`src/rtl/tdc_pkg.sv`:
```
// Shared types and defaults for the TDC capture-buffer reader.
// Holds the FSM state encoding, the BRAM word stride and default geometry.
package tdc_pkg;

   typedef enum logic [1:0] {
      ST_IDLE  = 2'd0,
      ST_READ  = 2'd1,
      ST_DRAIN = 2'd2,
      ST_DONE  = 2'd3
   } tdc_state_t;

   localparam int          ADDR_STRIDE   = 4;
   localparam int          DEF_ADDR_W    = 15;
   localparam logic [14:0] DEF_LAST_ADDR = 15'h7FFC;

   // Output buffer entry: 8-bit sample plus the last-word flag.
   localparam int          FIFO_W        = 9;

endpackage

```
`src/rtl/tdc_rd_fifo.sv`:
```
// Small synchronous FIFO buffering BRAM returns ahead of the output stream.
// Flush empties it in one cycle and overrides any push or pop in that cycle.
module tdc_rd_fifo
   import tdc_pkg::*;
#(
   parameter int DEPTH = 4,
   parameter int WIDTH = FIFO_W,
   localparam int PTR_W = $clog2(DEPTH),
   localparam int CNT_W = $clog2(DEPTH) + 1
)(
   input  logic             i_clk,
   input  logic             i_rst_n,
   input  logic             i_flush,
   input  logic             i_push,
   input  logic [WIDTH-1:0] i_data,
   input  logic             i_pop,
   output logic [WIDTH-1:0] o_data,
   output logic [CNT_W-1:0] o_count,
   output logic             o_empty,
   output logic             o_full
);

   logic [WIDTH-1:0] r_mem [DEPTH];
   logic [PTR_W-1:0] r_wr_ptr;
   logic [PTR_W-1:0] r_rd_ptr;
   logic [CNT_W-1:0] r_count;
   logic             w_do_push;
   logic             w_do_pop;

   assign w_do_push = i_push && !i_flush;
   assign w_do_pop  = i_pop && !o_empty && !i_flush;

   always_ff @(posedge i_clk or negedge i_rst_n) begin
      if (!i_rst_n) begin
         r_wr_ptr <= '0;
         r_rd_ptr <= '0;
         r_count  <= '0;
      end else if (i_flush) begin
         r_wr_ptr <= '0;
         r_rd_ptr <= '0;
         r_count  <= '0;
      end else begin
         if (w_do_push) r_wr_ptr <= r_wr_ptr + 1'b1;
         if (w_do_pop)  r_rd_ptr <= r_rd_ptr + 1'b1;
         case ({w_do_push, w_do_pop})
            2'b10:   r_count <= r_count + 1'b1;
            2'b01:   r_count <= r_count - 1'b1;
            default: r_count <= r_count;
         endcase
      end
   end

   // Storage carries data only, so it is left out of reset.
   always_ff @(posedge i_clk) begin
      if (w_do_push) r_mem[r_wr_ptr] <= i_data;
   end

   assign o_data  = r_mem[r_rd_ptr];
   assign o_count = r_count;
   assign o_empty = (r_count == '0);
   assign o_full  = (r_count == CNT_W'(DEPTH));

endmodule

```
`src/rtl/tdc_buf_reader.sv`:
```
// Reads the TDC capture BRAM out through port B and streams the low byte of
// each word as an AXI-Stream beat, with credit-based flow control into a FIFO.
module tdc_buf_reader
   import tdc_pkg::*;
#(
   parameter int                ADDR_W     = DEF_ADDR_W,
   parameter logic [ADDR_W-1:0] LAST_ADDR  = ADDR_W'(DEF_LAST_ADDR),
   parameter int                RD_LAT     = 1,
   parameter int                FIFO_DEPTH = 4
)(
   input  logic              sys_clk,
   input  logic              sys_rst_n,
   input  logic              start,
   output logic              busy,
   output logic              done,
   output logic              clkb,
   output logic              rstb,
   output logic              enb,
   output logic [ADDR_W-1:0] addrb,
   output logic [3:0]        web,
   output logic [31:0]       datab,
   input  logic [31:0]       rd_data,
   output logic [7:0]        m_tdata,
   output logic              m_tvalid,
   input  logic              m_tready,
   output logic              m_tlast
);

   localparam int                CNT_W  = $clog2(FIFO_DEPTH) + 1;
   localparam logic [ADDR_W-1:0] STRIDE = ADDR_W'(ADDR_STRIDE);

   tdc_state_t          r_state;
   tdc_state_t          w_state_nxt;
   logic [ADDR_W-1:0]   r_addr;
   logic [RD_LAT-1:0]   r_vld;
   logic [RD_LAT-1:0]   r_last;
   logic                r_last_sent;

   logic [CNT_W-1:0]    w_fifo_count;
   logic [CNT_W-1:0]    w_in_flight;
   logic [CNT_W:0]      w_used;
   logic                w_credit;
   logic                w_issue;
   logic                w_issue_last;
   logic                w_abort;
   logic                w_flush;
   logic                w_push;
   logic                w_pop;
   logic                w_fifo_empty;
   logic                w_fifo_full;
   logic [FIFO_W-1:0]   w_push_data;
   logic [FIFO_W-1:0]   w_pop_data;
   logic                w_unused;

   // Port B is a read-only port clocked from the system clock.
   assign clkb  = sys_clk;
   assign rstb  = 1'b0;
   assign web   = 4'b0000;
   assign datab = 32'h0000_0000;
   assign addrb = r_addr;

   // Credit counts FIFO slots not already claimed by stored or in-flight words.
   assign w_in_flight  = CNT_W'($countones(r_vld));
   assign w_used       = {1'b0, w_fifo_count} + {1'b0, w_in_flight};
   assign w_credit     = (w_used < (CNT_W + 1)'(FIFO_DEPTH));
   assign w_issue      = enb;
   assign w_issue_last = (r_addr == LAST_ADDR);

   always_ff @(posedge sys_clk or negedge sys_rst_n) begin
      if (!sys_rst_n) r_state <= ST_IDLE;
      else            r_state <= w_state_nxt;
   end

   always_comb begin
      w_state_nxt = r_state;
      case (r_state)
         ST_IDLE: begin
            if (start) w_state_nxt = ST_READ;
         end
         ST_READ: begin
            if (!start)                        w_state_nxt = ST_IDLE;
            else if (w_issue && w_issue_last)  w_state_nxt = ST_DRAIN;
         end
         ST_DRAIN: begin
            if (!start) w_state_nxt = ST_IDLE;
            else if (w_in_flight == '0 && w_fifo_empty && r_last_sent)
               w_state_nxt = ST_DONE;
         end
         ST_DONE: begin
            if (!start) w_state_nxt = ST_IDLE;
         end
         default: w_state_nxt = ST_IDLE;
      endcase
   end

   always_comb begin
      busy    = 1'b0;
      done    = 1'b0;
      enb     = 1'b0;
      w_abort = 1'b0;
      case (r_state)
         ST_READ: begin
            busy    = 1'b1;
            w_abort = !start;
            enb     = start && w_credit;
         end
         ST_DRAIN: begin
            busy    = 1'b1;
            w_abort = !start;
         end
         ST_DONE: done = 1'b1;
         default: ;
      endcase
   end

   // IDLE keeps the buffer and read pipeline empty so every run starts clean.
   assign w_flush = (r_state == ST_IDLE) || w_abort;

   always_ff @(posedge sys_clk or negedge sys_rst_n) begin
      if (!sys_rst_n)                       r_addr <= '0;
      else if (r_state == ST_IDLE)          r_addr <= '0;
      else if (w_issue && !w_issue_last)    r_addr <= r_addr + STRIDE;
   end

   always_ff @(posedge sys_clk or negedge sys_rst_n) begin
      if (!sys_rst_n) begin
         r_vld <= '0;
      end else if (w_flush) begin
         r_vld <= '0;
      end else begin
         r_vld[0] <= w_issue;
         for (int i = 1; i < RD_LAT; i++) r_vld[i] <= r_vld[i-1];
      end
   end

   // Last flag rides alongside the valid bit; it is only looked at when valid.
   always_ff @(posedge sys_clk) begin
      r_last[0] <= w_issue_last;
      for (int i = 1; i < RD_LAT; i++) r_last[i] <= r_last[i-1];
   end

   always_ff @(posedge sys_clk or negedge sys_rst_n) begin
      if (!sys_rst_n)                         r_last_sent <= 1'b0;
      else if (w_flush)                       r_last_sent <= 1'b0;
      else if (w_pop && w_pop_data[8])        r_last_sent <= 1'b1;
   end

   assign w_push      = r_vld[RD_LAT-1];
   assign w_push_data = {r_last[RD_LAT-1], rd_data[7:0]};
   assign w_pop       = m_tvalid && m_tready;
   assign w_unused    = ^rd_data[31:8];

   tdc_rd_fifo #(
      .DEPTH (FIFO_DEPTH),
      .WIDTH (FIFO_W)
   ) u_fifo (
      .i_clk   (sys_clk),
      .i_rst_n (sys_rst_n),
      .i_flush (w_flush),
      .i_push  (w_push),
      .i_data  (w_push_data),
      .i_pop   (w_pop),
      .o_data  (w_pop_data),
      .o_count (w_fifo_count),
      .o_empty (w_fifo_empty),
      .o_full  (w_fifo_full)
   );

   assign m_tvalid = !w_fifo_empty;
   assign m_tdata  = w_pop_data[7:0];
   assign m_tlast  = w_pop_data[8] && !w_fifo_empty;

   // The credit rule must make a push into a full buffer impossible.
   a_fifo_no_overflow: assert property (@(posedge sys_clk) disable iff (!sys_rst_n)
      !(w_push && !w_flush && w_fifo_full && !w_pop));

endmodule

```
`config.mk`:
```
export PLATFORM = asap7
export DESIGN_NAME = tdc_buf_reader
export DESIGN_NICKNAME = d
export VERILOG_FILES = /design/src/rtl/tdc_pkg.sv /design/src/rtl/tdc_rd_fifo.sv /design/src/rtl/tdc_buf_reader.sv
export SDC_FILE = /design/constraint.sdc
export NUM_CORES = 1
export LEC_CHECK = 0
export BUFFER_PORTS_ARGS = -buffer_cell BUFx4_ASAP7_75t_R
export CAP_MARGIN = 15
export CORE_MARGIN = 1
export CORE_UTILIZATION = 50
export CORNER = TC
export CTS_CLUSTER_DIAMETER = 8
export DETAILED_ROUTE_END_ITERATION = 10
export PLACE_DENSITY = 0.81
export SYNTH_ARGS = -nofsm -noshare
export SYNTH_HDL_FRONTEND = slang
export SYNTH_SLANG_ARGS = --single-unit
```
`constraint.sdc`:
```
# times in ps, capacitances in fF
create_clock -name sys_clk -period 372 [get_ports sys_clk]
set_input_delay 93 -clock sys_clk [delete_from_list [all_inputs] [get_ports sys_clk]]
set_output_delay 93 -clock sys_clk [all_outputs]
set_load 2 [all_outputs]
```
# [Word level (Yosys, flattened, before mapping)]
# Memories as Yosys holds them, arrays and structs flattened.
# Index checks and enable logic that the tools add are counted.
[op_classes] addsub=6 mul=0 div_mod_pow=0 order_cmp=1 eq_ne=10 n_shift=0 muxes=24 n_bitwise=0 n_reduce_logical=26
[op_table] operator="$mux 15" n=2
[op_table] operator="$mux 2" n=10
[op_table] operator="$add 15x3->15 const B" n=1
[op_table] operator="$eq 15x15->1 const B" n=1
[op_table] operator="$logic_and 1x1->1" n=11
[op_table] operator="$mux 1" n=9
[op_table] operator="$pmux 2 s4" n=1
[op_table] operator="$reduce_bool 2->1" n=4
[op_table] operator="$eq 2x2->1 const B" n=3
[op_table] operator="$logic_not 3->1" n=2
[op_table] operator="$ne 3x3->1 const B" n=2
[op_table] operator="$pmux 3 s2" n=1
[op_table] operator="$add 2x1->2 const B" n=2
[op_table] operator="$add 3x1->4" n=1
[op_table] operator="$eq 2x1->1 const B" n=2
[op_table] operator="$logic_not 1->1" n=4
[op_table] operator="$lt 4x3->1 const B" n=1
[op_table] operator="$ne 2x2->1 const B" n=2
[op_table] operator="$reduce_and 4->1" n=1
[op_table] operator="$add 3x1->3 const B" n=1
[op_table] operator="$mux 3" n=1
[op_table] operator="$reduce_bool 3->1" n=1
[op_table] operator="$sub 3x1->3 const B" n=1
[op_table] operator="$logic_not 2->1" n=1
[op_table] operator="2 further kinds" n=2
[word_totals] regBits=27 latch_bits=0 ramBits=36 rom_bits=0 input_bits=36 output_inout_bits=66 word_cells=76 n_memories=1
[memory_table] memory="u_fifo.r_mem" depth=4 word_bits=9 read_ports=1 rd_ports_with_merged_regs=0 write_ports=1 line_no="tdc_rd_fifo.sv:23" text="logic [WIDTH-1:0] r_mem [DEPTH];"

# [Depth between registers and ports, before layout]
# Gate-level depths: netlist of run 1.
[depth] depth_word=9 ltp_mapped=6 depth_no_buf=5

# [Hierarchy]
# A second synthesis of run 1 with hierarchy kept.
[unflattened] hier_cells=377 hier_area_um2=48.551
[by_module_without_submodules] mod="tdc_rd_fifo" instances=1 cells_each=233 area_per_inst_um2=30.691 seq_area_each_um2=13.151
[by_module_without_submodules] mod="tdc_buf_reader" instances=1 cells_each=144 area_per_inst_um2=17.860 seq_area_each_um2=6.736

==> results of run 1 <==
-- path summary, 6_finish.rpt --
path                                               from                      endpoint  cells past startpoint
max                                             sys_clk                          clkb                      3
min                                           sys_rst_n          addrb[5]$_DFFE_PN0P_                      1
max reg2reg                        addrb[4]$_DFFE_PN0P_          addrb[5]$_DFFE_PN0P_                      5
min reg2reg                u_fifo.r_mem[2][2]$_DFFE_PP_  u_fifo.r_mem[2][2]$_DFFE_PP_                      1
max in group asynchronous                     sys_rst_n         addrb[11]$_DFFE_PN0P_                      1
min in group sys_clk                              start        r_state[1]$_DFFE_PN0P_                      2
-- logic make-up (layout without fill, tap and decap cells) --
group           after synthesis  after routing  share of synthesized area
other cells                   2             63                    0.00174
xor+xnor                      6              6                     0.0191
buf+inv                     123            131                      0.150
simple gates                122            122                      0.235
flops                        61             61                      0.395
compound gates               89             89                      0.193
fa+ha+maj                     2              2                    0.00522
-- area by class of cell --
| type | count | area, µm² | area share |
|---|---|---|---|
| repair buffers | 55 | 5.51 | 0.0955 |
| inverters | 59 | 2.68 | 0.0465 |
| well taps | 72 | 2.10 | 0.0364 |
| clock inverters | 4 | 0.394 | 0.00682 |
| tie cells | 63 | 2.76 | 0.0477 |
| clock buffers | 13 | 1.62 | 0.0280 |
| flip-flops and latches | 61 | 19.9 | 0.345 |
| multi-input cells | 219 | 22.8 | 0.395 |
-- registers in the layout (all words and copies together) (netlist names) --
signal and count:
u_fifo.r_rd_ptr 2, r_last_sent 1, u_fifo.r_mem 36, r_state 2
r_last 1, u_fifo.o_count 3, addrb 13, u_fifo.r_wr_ptr 2
r_vld 1
-- report_power, final --
group / total [µW] / switching [µW] / internal [µW]
clock: 171 / 85.8 / 85.5
sequential: 200 / 8.87 / 191
combinational: 123 / 61.8 / 60.9
-- critical path, cell delays in order --
cell and delay [ps]:
BUFx2 25, BUFx3 31, BUFx4 31
-- what timing repair did --
item                       4_1_cts  5_1_grt
hold endpoints to repair         0        0
resized for setup                1        9
setup buffers                    4        5
setup endpoints to repair        2       11
pin swaps                        0        4
-- stage by stage --
| step | cell area (µm²) | setup TNS [ps] | power, µW | worst slack, ps |
|---|---|---|---|---|
| after global routing | 57.7 | -11.2 | 509 | -4.98 |
| after global placement | 54.9 | 0 | 332 | 45.0 |
| final | 57.7 | 0 | 494 | 4.22 |
| after floorplan | 53.0 | 0 | 304 | 75.0 |
| after CTS | 57.1 | 0 | 492 | 1.86 |
| after detailed placement | 54.9 | 0 | 333 | 43.5 |
-- routing by layer --
metal | track usage | up-vias | part of all wire
M2 | 0.177 | 1945 | 0.36
M1 | - | 1404 | -
M6 | 0 | 0 | 0
M3 | 0.170 | 238 | 0.50
M7 | 0 | - | 0
M4 | 0.0266 | 53 | 0.099
M5 | 0.0281 | 0 | 0.038
-- Yosys cell counts, drive strengths merged --
| library cell | number | share of area |
|---|---|---|
| BUF | 64 | 0.097 |
| INV | 59 | 0.053 |
| DFFHQN | 37 | 0.21 |
| AO21 | 36 | 0.063 |
| AND4 | 25 | 0.051 |
| DFFASRHQN | 24 | 0.18 |
| OA21 | 24 | 0.049 |
| OR4 | 22 | 0.045 |
| NAND2 | 17 | 0.030 |
| NOR2 | 16 | 0.028 |
| AND3 | 13 | 0.023 |
| OA211 | 12 | 0.028 |
| OR3 | 11 | 0.019 |
| AND2 | 7 | 0.012 |
| AOI21 | 4 | 0.0093 |
| OA31 | 4 | 0.017 |
| OAI21 | 4 | 0.0093 |
| OR2 | 4 | 0.0070 |
| XNOR2 | 4 | 0.013 |
| AND5 | 2 | 0.0046 |
| AO31 | 2 | 0.0093 |
| MAJ | 2 | 0.0052 |
| NAND3 | 2 | 0.0090 |
| OR5 | 2 | 0.0046 |
| XOR2 | 2 | 0.0064 |
| AO221 | 1 | 0.0029 |
| AO32 | 1 | 0.0023 |
| AOI211 | 1 | 0.0035 |
| NOR3 | 1 | 0.0032 |
| TIEHI | 1 | 0.00087 |
| TIELO | 1 | 0.00087 |
==> reports/results.ini, run 1 <==
[clocking]
cts_buffer_depth=2
cts_buffers=9
root_buffer=BUFx2
cts-hold-fix-buffers=0
htreeDepth=3
clk_latency_ps=64
clkTransAtPathRegs_ps=37
cts_tree=built

[global_route]
grt_pass1_vias=3433
grt-ovfl-total=0
grt_pass1_wl_um=1590
grt_max_degree=38
groute.usage.overall=0.0823

[cells_and_area]
nets=505
layout_commonest_cell=INVx1
area_delta_synth_final_pct=14.8
utilization=0.594
nFillCells=531
mostFrequentLayoutCells=INVx1 (56), TIELOx1 (39), DFFHQNx1 (37)
drive_gt1_frac=0.291
final_cells=546
num_antenna_cells=0

[timing]
worst_pin_slew_ps=93.9
period_needed_ps=368
post-route-period-util=0.989
rsz0062_at_grt=true
fmax_mhz=2730
setup_viol=0
worst_slew_margin_rel=0.707
clock_skew_ps=9.30
hold_ws_ps=30.3
maxSlewViolCount=0
final_hold_viol_count=0

[run_status]
status=completed

[logic_synthesis]
synth-seq-cells=61
yosys_warnings=1
ys_types=37
syn_inst=405
netlist_area_um2=50.3
synth-seq-area-share=0.395
avgSynthCellArea_um2=0.124

[routing]
wl_um=975
m3WireLength_um=487
drc=0
wl_m2_um=352
drtAntennaViolNets=0
wl_per_cell_um=1.79
num_vias=3640
viasPerCell=6.67
drtIter0Drc=100
routed-wl-m4_um=97
firstDrtPassIters=3

[setup_path]
cp-start-kind=clock port
critPathCaptureType=output port
worst-path-max-fanout=10
crit_type=clock port to output port
cp.required_ps=279
crit_arrival_ps=275
reg2reg_slack_ps=63

[placed_design]
dp_hpwl_um=668
gp_congestion=0.534
dp.cells=521
io_buffers=38

[floorplan]
fp.dieH_um=12.0
core_area_um2=97.1
die_area_um2=145
die_w_um=12.0
rows=36
initial_utilization=0.518
ios=102

[power_and_ir_drop]
p_leak_uw=0.0500
ir_worst_vdd_mv=4.25
p_per_area_nw_per_um2=8550

[worst_hold_path]
hp-class=input pin to asynchronous set/reset pin

[flow_run]
maxCapViolCount=0

Note: power is estimated with default switching activity, not from simulation.
==> run 2, diff against run 1 <==
--- a/config.mk
+++ b/config.mk
@@ -12,7 +12,7 @@
 export CORNER = TC
 export CTS_CLUSTER_DIAMETER = 8
 export DETAILED_ROUTE_END_ITERATION = 10
-export PLACE_DENSITY = 0.81
+export PLACE_DENSITY = 0.77
 export SYNTH_ARGS = -nofsm -noshare
 export SYNTH_HDL_FRONTEND = slang
 export SYNTH_SLANG_ARGS = --single-unit
==> run 2 against run 1 <==
Combinational power barely moved. Power decreased by 2.2%. Count of clock-buffer cells in the layout shrank 1. Largest power group unchanged. Non-clock buffer count grew 2. Wire length increased by 0.82%. Critical path type unchanged. Clock power is 6% lower. Via count up 1.6%.
==> reports/results.ini, run 2 (synthesized netlist as in run 1, its figures left out) <==
[run_status]
status=completed

[routing]
wl_um=983  ; +0.82%
viasPerCell=6.75  ; +1.2%
num_vias=3698  ; +1.6%
wl_per_cell_um=1.79  ; +0.45%
drtAntennaViolNets=0  ; unchanged
firstDrtPassIters=2  ; -1
drc=0  ; unchanged
drtIter0Drc=98  ; -2.0%

[clocking]
clkTransAtPathRegs_ps=37  ; about the same
clk_latency_ps=65  ; about the same
htreeDepth=3  ; unchanged
root_buffer=BUFx2
cts_buffers=9  ; unchanged
cts_buffer_depth=2  ; unchanged
cts_tree=built

[floorplan]
rows=36  ; unchanged
fp.dieH_um=12.0  ; unchanged
die_area_um2=145  ; unchanged
initial_utilization=0.518  ; unchanged
die_w_um=12.0  ; unchanged
ios=102  ; unchanged
core_area_um2=97.1  ; unchanged

[timing]
hold_ws_ps=29.9  ; -0.362 ps
worst_slack_ps=3.64  ; -0.586 ps
fin_setup_tns_ps=0  ; unchanged
worst_pin_slew_ps=98.4  ; +4.47 ps
worst_slew_margin_rel=0.693  ; -0.0140
clock_skew_ps=9.58  ; +0.281 ps
maxSlewViolCount=0  ; unchanged
rsz0062_at_grt=true
final_hold_viol_count=0  ; unchanged
setup_viol=0  ; unchanged

[setup_path]
path_buf_inv=3  ; unchanged
crit_arrival_ps=275  ; about the same
critPathCaptureType=output port
r2r_start=addrb[4]$_DFFE_PN0P_
cp.required_ps=279  ; about the same
crit_slowest_cell=BUFx4
r2r-end=addrb[5]$_DFFE_PN0P_
reg2reg_depth=5  ; unchanged
slowest_delay_ps=31  ; about the same
path_cells=BUFx2, BUFx3, BUFx4
cp-start-kind=clock port
worst-path-max-fanout=10  ; unchanged
cp.depth=3  ; unchanged
crit_type=clock port to output port
reg2reg_slack_ps=57  ; -6 ps
crit_family=buffers and inverters

[placed_design]
gp_congestion=0.533  ; -0.32%
io_buffers=38  ; unchanged
dp_hpwl_um=663  ; -0.67%
dp.cells=519  ; -0.38%
dp_slack_ps=44.9  ; +1.36 ps

[worst_hold_path]
hp-class=input pin to asynchronous set/reset pin

[cells_and_area]
final_cells=548  ; +0.37%
area_delta_synth_final_pct=15.6
nFillCells=528  ; -0.56%
largest_register_ffs=36  ; unchanged
drive_gt1_frac=0.294  ; +0.00298
nets=507  ; +0.40%
utilization=0.599  ; +0.00421
layout_commonest_cell=INVx1
regMostFlops=u_fifo.r_mem
num_antenna_cells=0  ; unchanged
mostFrequentLayoutCells=INVx1 (56), TIELOx1 (39), DFFHQNx1 (37)

[global_route]
grt_pass1_wl_um=1540  ; -3.1%
grt_max_degree=38  ; unchanged
groute.usage.overall=0.0802  ; -0.00213
grt-ovfl-total=0  ; unchanged
grt_pass1_vias=3453  ; +0.58%

[flow_run]
maxCapViolCount=0  ; unchanged

[power_and_ir_drop]
p_leak_uw=0.0515  ; +3.0%
p_per_area_nw_per_um2=8310  ; -2.9%
ir_worst_vdd_mv=4.04  ; -4.8%

[run 2: per-stage QoR]
| stage | cell area [µm²] | power, µW |
|---|---|---|
| 2_1_floorplan | 53.0 | 304 |
| 3_3_place_gp | 54.7 | 331 |
| 3_5_place_dp | 54.7 | 332 |
| 4_1_cts | 57.0 | 481 |
| 5_1_grt | 58.1 | 498 |
| 6_report | 58.1 | 483 |
[run 2: layer usage]
metal	routed length, µm	GRT usage
M3	490	0.165
M2	340	0.169
M4	117	0.0280
M7	0	0
M5	35	0.0292
M6	0	0
[run 2: cell type report]
cell class	instances	area [µm²]	share of cell area
tap	72	2.10	0.0361
timing repair buffer	57	6.05	0.104
tie	63	2.76	0.0474
multi-input combinational	219	22.8	0.392
clock buffer	12	1.41	0.0243
clock inverter	5	0.467	0.00803
inverter	59	2.68	0.0461
sequential	61	19.9	0.342
[run 2: where the power goes]
group | total [µW] | switching (µW) | leakage, µW | internal [µW]
registers | 200 | 8.94 | 0.0116 | 191
clock network | 160 | 85.0 | 0.00235 | 75.4
logic | 123 | 62.0 | 0.0375 | 60.7
[run 2: worst max-delay path by stage]
| stage | end | startpoint | slack [ps] |
|---|---|---|---|
| after floorplan | clkb | sys_clk | 75 |
| after global placement | enb | start | 46 |
| after detailed placement | enb | start | 45 |
| after CTS | clkb | sys_clk | 1 |
| after global routing | clkb | sys_clk | -4 |
| final | clkb | sys_clk | 4 |
[run 2: timing repair]
action / CTS / global route
hold buffers: 0 / 0
endpoints found under the setup margin: 2 / 10
resized for setup: 1 / 18
setup buffers: 5 / 5
cloned: 0 / 3
pin swaps: 0 / 4
==> run 3, diff against run 2 <==
==> constraint.sdc (replaced) <==
# times in ps, capacitances in fF
create_clock -name sys_clk -period 443 [get_ports sys_clk]
set_input_delay 110.75 -clock sys_clk [delete_from_list [all_inputs] [get_ports sys_clk]]
set_output_delay 110.75 -clock sys_clk [all_outputs]
set_load 2 [all_outputs]
==> run 3 against run 2 <==
Non-clock buffer count shrank 16. Wire length shrank 3.7%. Register-to-register slack gained 55 ps. First-iteration DRC count shrank 38%. Final cell count shrank 2.9%. Power shrank 15%. Sequential cell count is the same. Sequential power shrank 15%. Critical path depth is the same. Clock skew shrank 3.8 ps. Core utilization shrank 1.6 points.
==> reports/results.ini, run 3 (synthesized netlist as in run 1, its figures left out) <==
[timing]
worst_slack_ps=16.1  ; +12.4 ps
rsz0062_at_grt=false
fin_setup_tns_ps=0  ; unchanged
clock_skew_ps=5.82  ; -3.77 ps
final_hold_viol_count=0  ; unchanged
worst_pin_slew_ps=109  ; +10.2 ps
hold_ws_ps=50.8  ; +20.9 ps
maxSlewViolCount=0  ; unchanged
setup_viol=0  ; unchanged
worst_slew_margin_rel=0.661  ; -0.0320

[cells_and_area]
num_antenna_cells=0  ; unchanged
mostFrequentLayoutCells=INVx1 (56), TIELOx1 (39), BUFx4 (38)
multi_input_comb_area_um2=22.8  ; unchanged
register_area_um2=19.9  ; unchanged
drive_gt1_frac=0.270  ; -0.0246
regMostFlops=u_fifo.r_mem
layout_commonest_cell=INVx1
nFillCells=526  ; -0.38%
utilization=0.583  ; -0.0159
nets=491  ; -3.2%
area_delta_synth_final_pct=12.5
largest_register_ffs=36  ; unchanged

[clocking]
cts_buffer_depth=2  ; unchanged
clk_latency_ps=62  ; -2 ps
root_buffer=BUFx2
cts-hold-fix-buffers=0  ; unchanged
cts_buffers=9  ; unchanged
cts_tree=built
htreeDepth=3  ; unchanged
cts_resized=0  ; -1
clkTransAtPathRegs_ps=35  ; -2 ps
post-cts-setup-buffers=0  ; -5

[routing]
wl_per_cell_um=1.78  ; -0.76%
viasPerCell=6.71  ; -0.56%
wl_um=947  ; -3.7%
drtIter0Drc=61  ; -38%
drc=0  ; unchanged
firstDrtPassIters=3  ; +1
drtAntennaViolNets=0  ; unchanged
num_vias=3570  ; -3.5%

[floorplan]
ios=102  ; unchanged
rows=36  ; unchanged
initial_utilization=0.518  ; unchanged
die_area_um2=145  ; unchanged
die_w_um=12.0  ; unchanged
fp.dieH_um=12.0  ; unchanged
core_area_um2=97.1  ; unchanged

[placed_design]
gp_congestion=0.531  ; -0.28%
dp_slack_ps=80.0  ; +35.1 ps
io_buffers=38  ; unchanged
dp_hpwl_um=661  ; -0.29%

[setup_path]
crit_arrival_ps=316  ; +41 ps
crit_type=clock port to output port
worst-path-max-fanout=10  ; unchanged
reg2reg_depth=4  ; -1
critPathCaptureType=output port
cp.required_ps=332  ; +53 ps
cp-start-kind=clock port

[flow_run]
maxCapViolCount=0  ; unchanged

[power_and_ir_drop]
p_int_uw=282  ; -14%
switching_share=0.310  ; -0.0132
fin_total_pwr_uw=409  ; -15%
power.share.combinational=0.234  ; -0.020
power_switching_uw=127  ; -19%
seq_power_share=0.415  ; about the same
p_per_area_nw_per_um2=7220  ; -13%
p_leak_uw=0.0473  ; -8.1%
ir_worst_vdd_mv=2.51  ; -38%
clkPwrFrac=0.351  ; +0.019

[worst_hold_path]
hp-class=input pin to asynchronous set/reset pin

[global_route]
grt_max_degree=38  ; unchanged
groute.usage.overall=0.0788  ; -0.00136
grt_pass1_vias=3301  ; -4.4%
grt-ovfl-total=0  ; unchanged
grt_pass1_wl_um=1500  ; -2.6%

[run_status]
status=completed

==> run 3: cell types whose count changed in the layout (fill, tap and decap cells not counted) <==
cell | previous run | this run
BUFx4 | 30 | 38
BUFx4f | 8 | 1
BUFx2 | 8 | 9
BUFx12f | 1 | 0
BUFx6f | 2 | 0
CKINVDCx5p33 | 0 | 1
BUFx3 | 17 | 4
INVx3 | 2 | 0
INVx5 | 2 | 1
==> run 3: layer usage <==
| metal | share of wire | vias up | routed length (µm) | global-route usage |
|---|---|---|---|---|
| M6 | 0 | 0 | 0 | 0 |
| M2 | 0.36 | 1914 | 337 | 0.167 |
| M1 | - | 1376 | - | - |
| M7 | 0 | - | 0 | 0 |
| M5 | 0.039 | 0 | 37 | 0.0283 |
| M4 | 0.11 | 54 | 100 | 0.0301 |
| M3 | 0.50 | 226 | 472 | 0.159 |
==> run 3: worst paths after layout <==
kind	slack, ps	to	start
worst max-delay path	16	clkb	sys_clk
worst min-delay path	51	addrb[12]$_DFFE_PN0P_	sys_rst_n
worst max register to register	112	u_fifo.r_mem[3][5]$_DFFE_PP_	r_state[0]$_DFFE_PN0P_
worst min register to register	52	u_fifo.r_mem[2][2]$_DFFE_PP_	u_fifo.r_mem[2][2]$_DFFE_PP_
max in group asynchronous	367	addrb[2]$_DFFE_PN0P_	sys_rst_n
min in group sys_clk	52	u_fifo.r_mem[2][2]$_DFFE_PP_	u_fifo.r_mem[2][2]$_DFFE_PP_
==> run 3: through the flow <==
| stage | instance area (µm²) | cells |
|---|---|---|
| after CTS | 56.6 | 532 |
| after global placement | 54.4 | 516 |
| after floorplan | 53.0 | 466 |
| final | 56.6 | 532 |
| after detailed placement | 54.4 | 516 |
| after global routing | 56.6 | 532 |
==> run 3: layout make-up <==
cell class / count / area share
multi-input combinational: 219 / 0.402
sequential: 61 / 0.351
timing repair buffer: 41 / 0.0729
tie: 63 / 0.0487
inverter: 59 / 0.0474
tap: 72 / 0.0371
clock buffer: 14 / 0.0304
clock inverter: 3 / 0.00953
==> run 3: worst max-delay path, cell delays in order <==
cell and delay [ps]:
BUFx2 25, BUFx2 35, BUFx4 34
==> run 3: power groups by stage <==
stage	combinational (µW)	clock [µW]	sequential [µW]
after floorplan	77.6	4.58	173
final	95.8	143	170
after CTS	95.8	145	170
after global routing	101	151	171
after detailed placement	95.4	6.30	176
after global placement	94.9	6.30	176
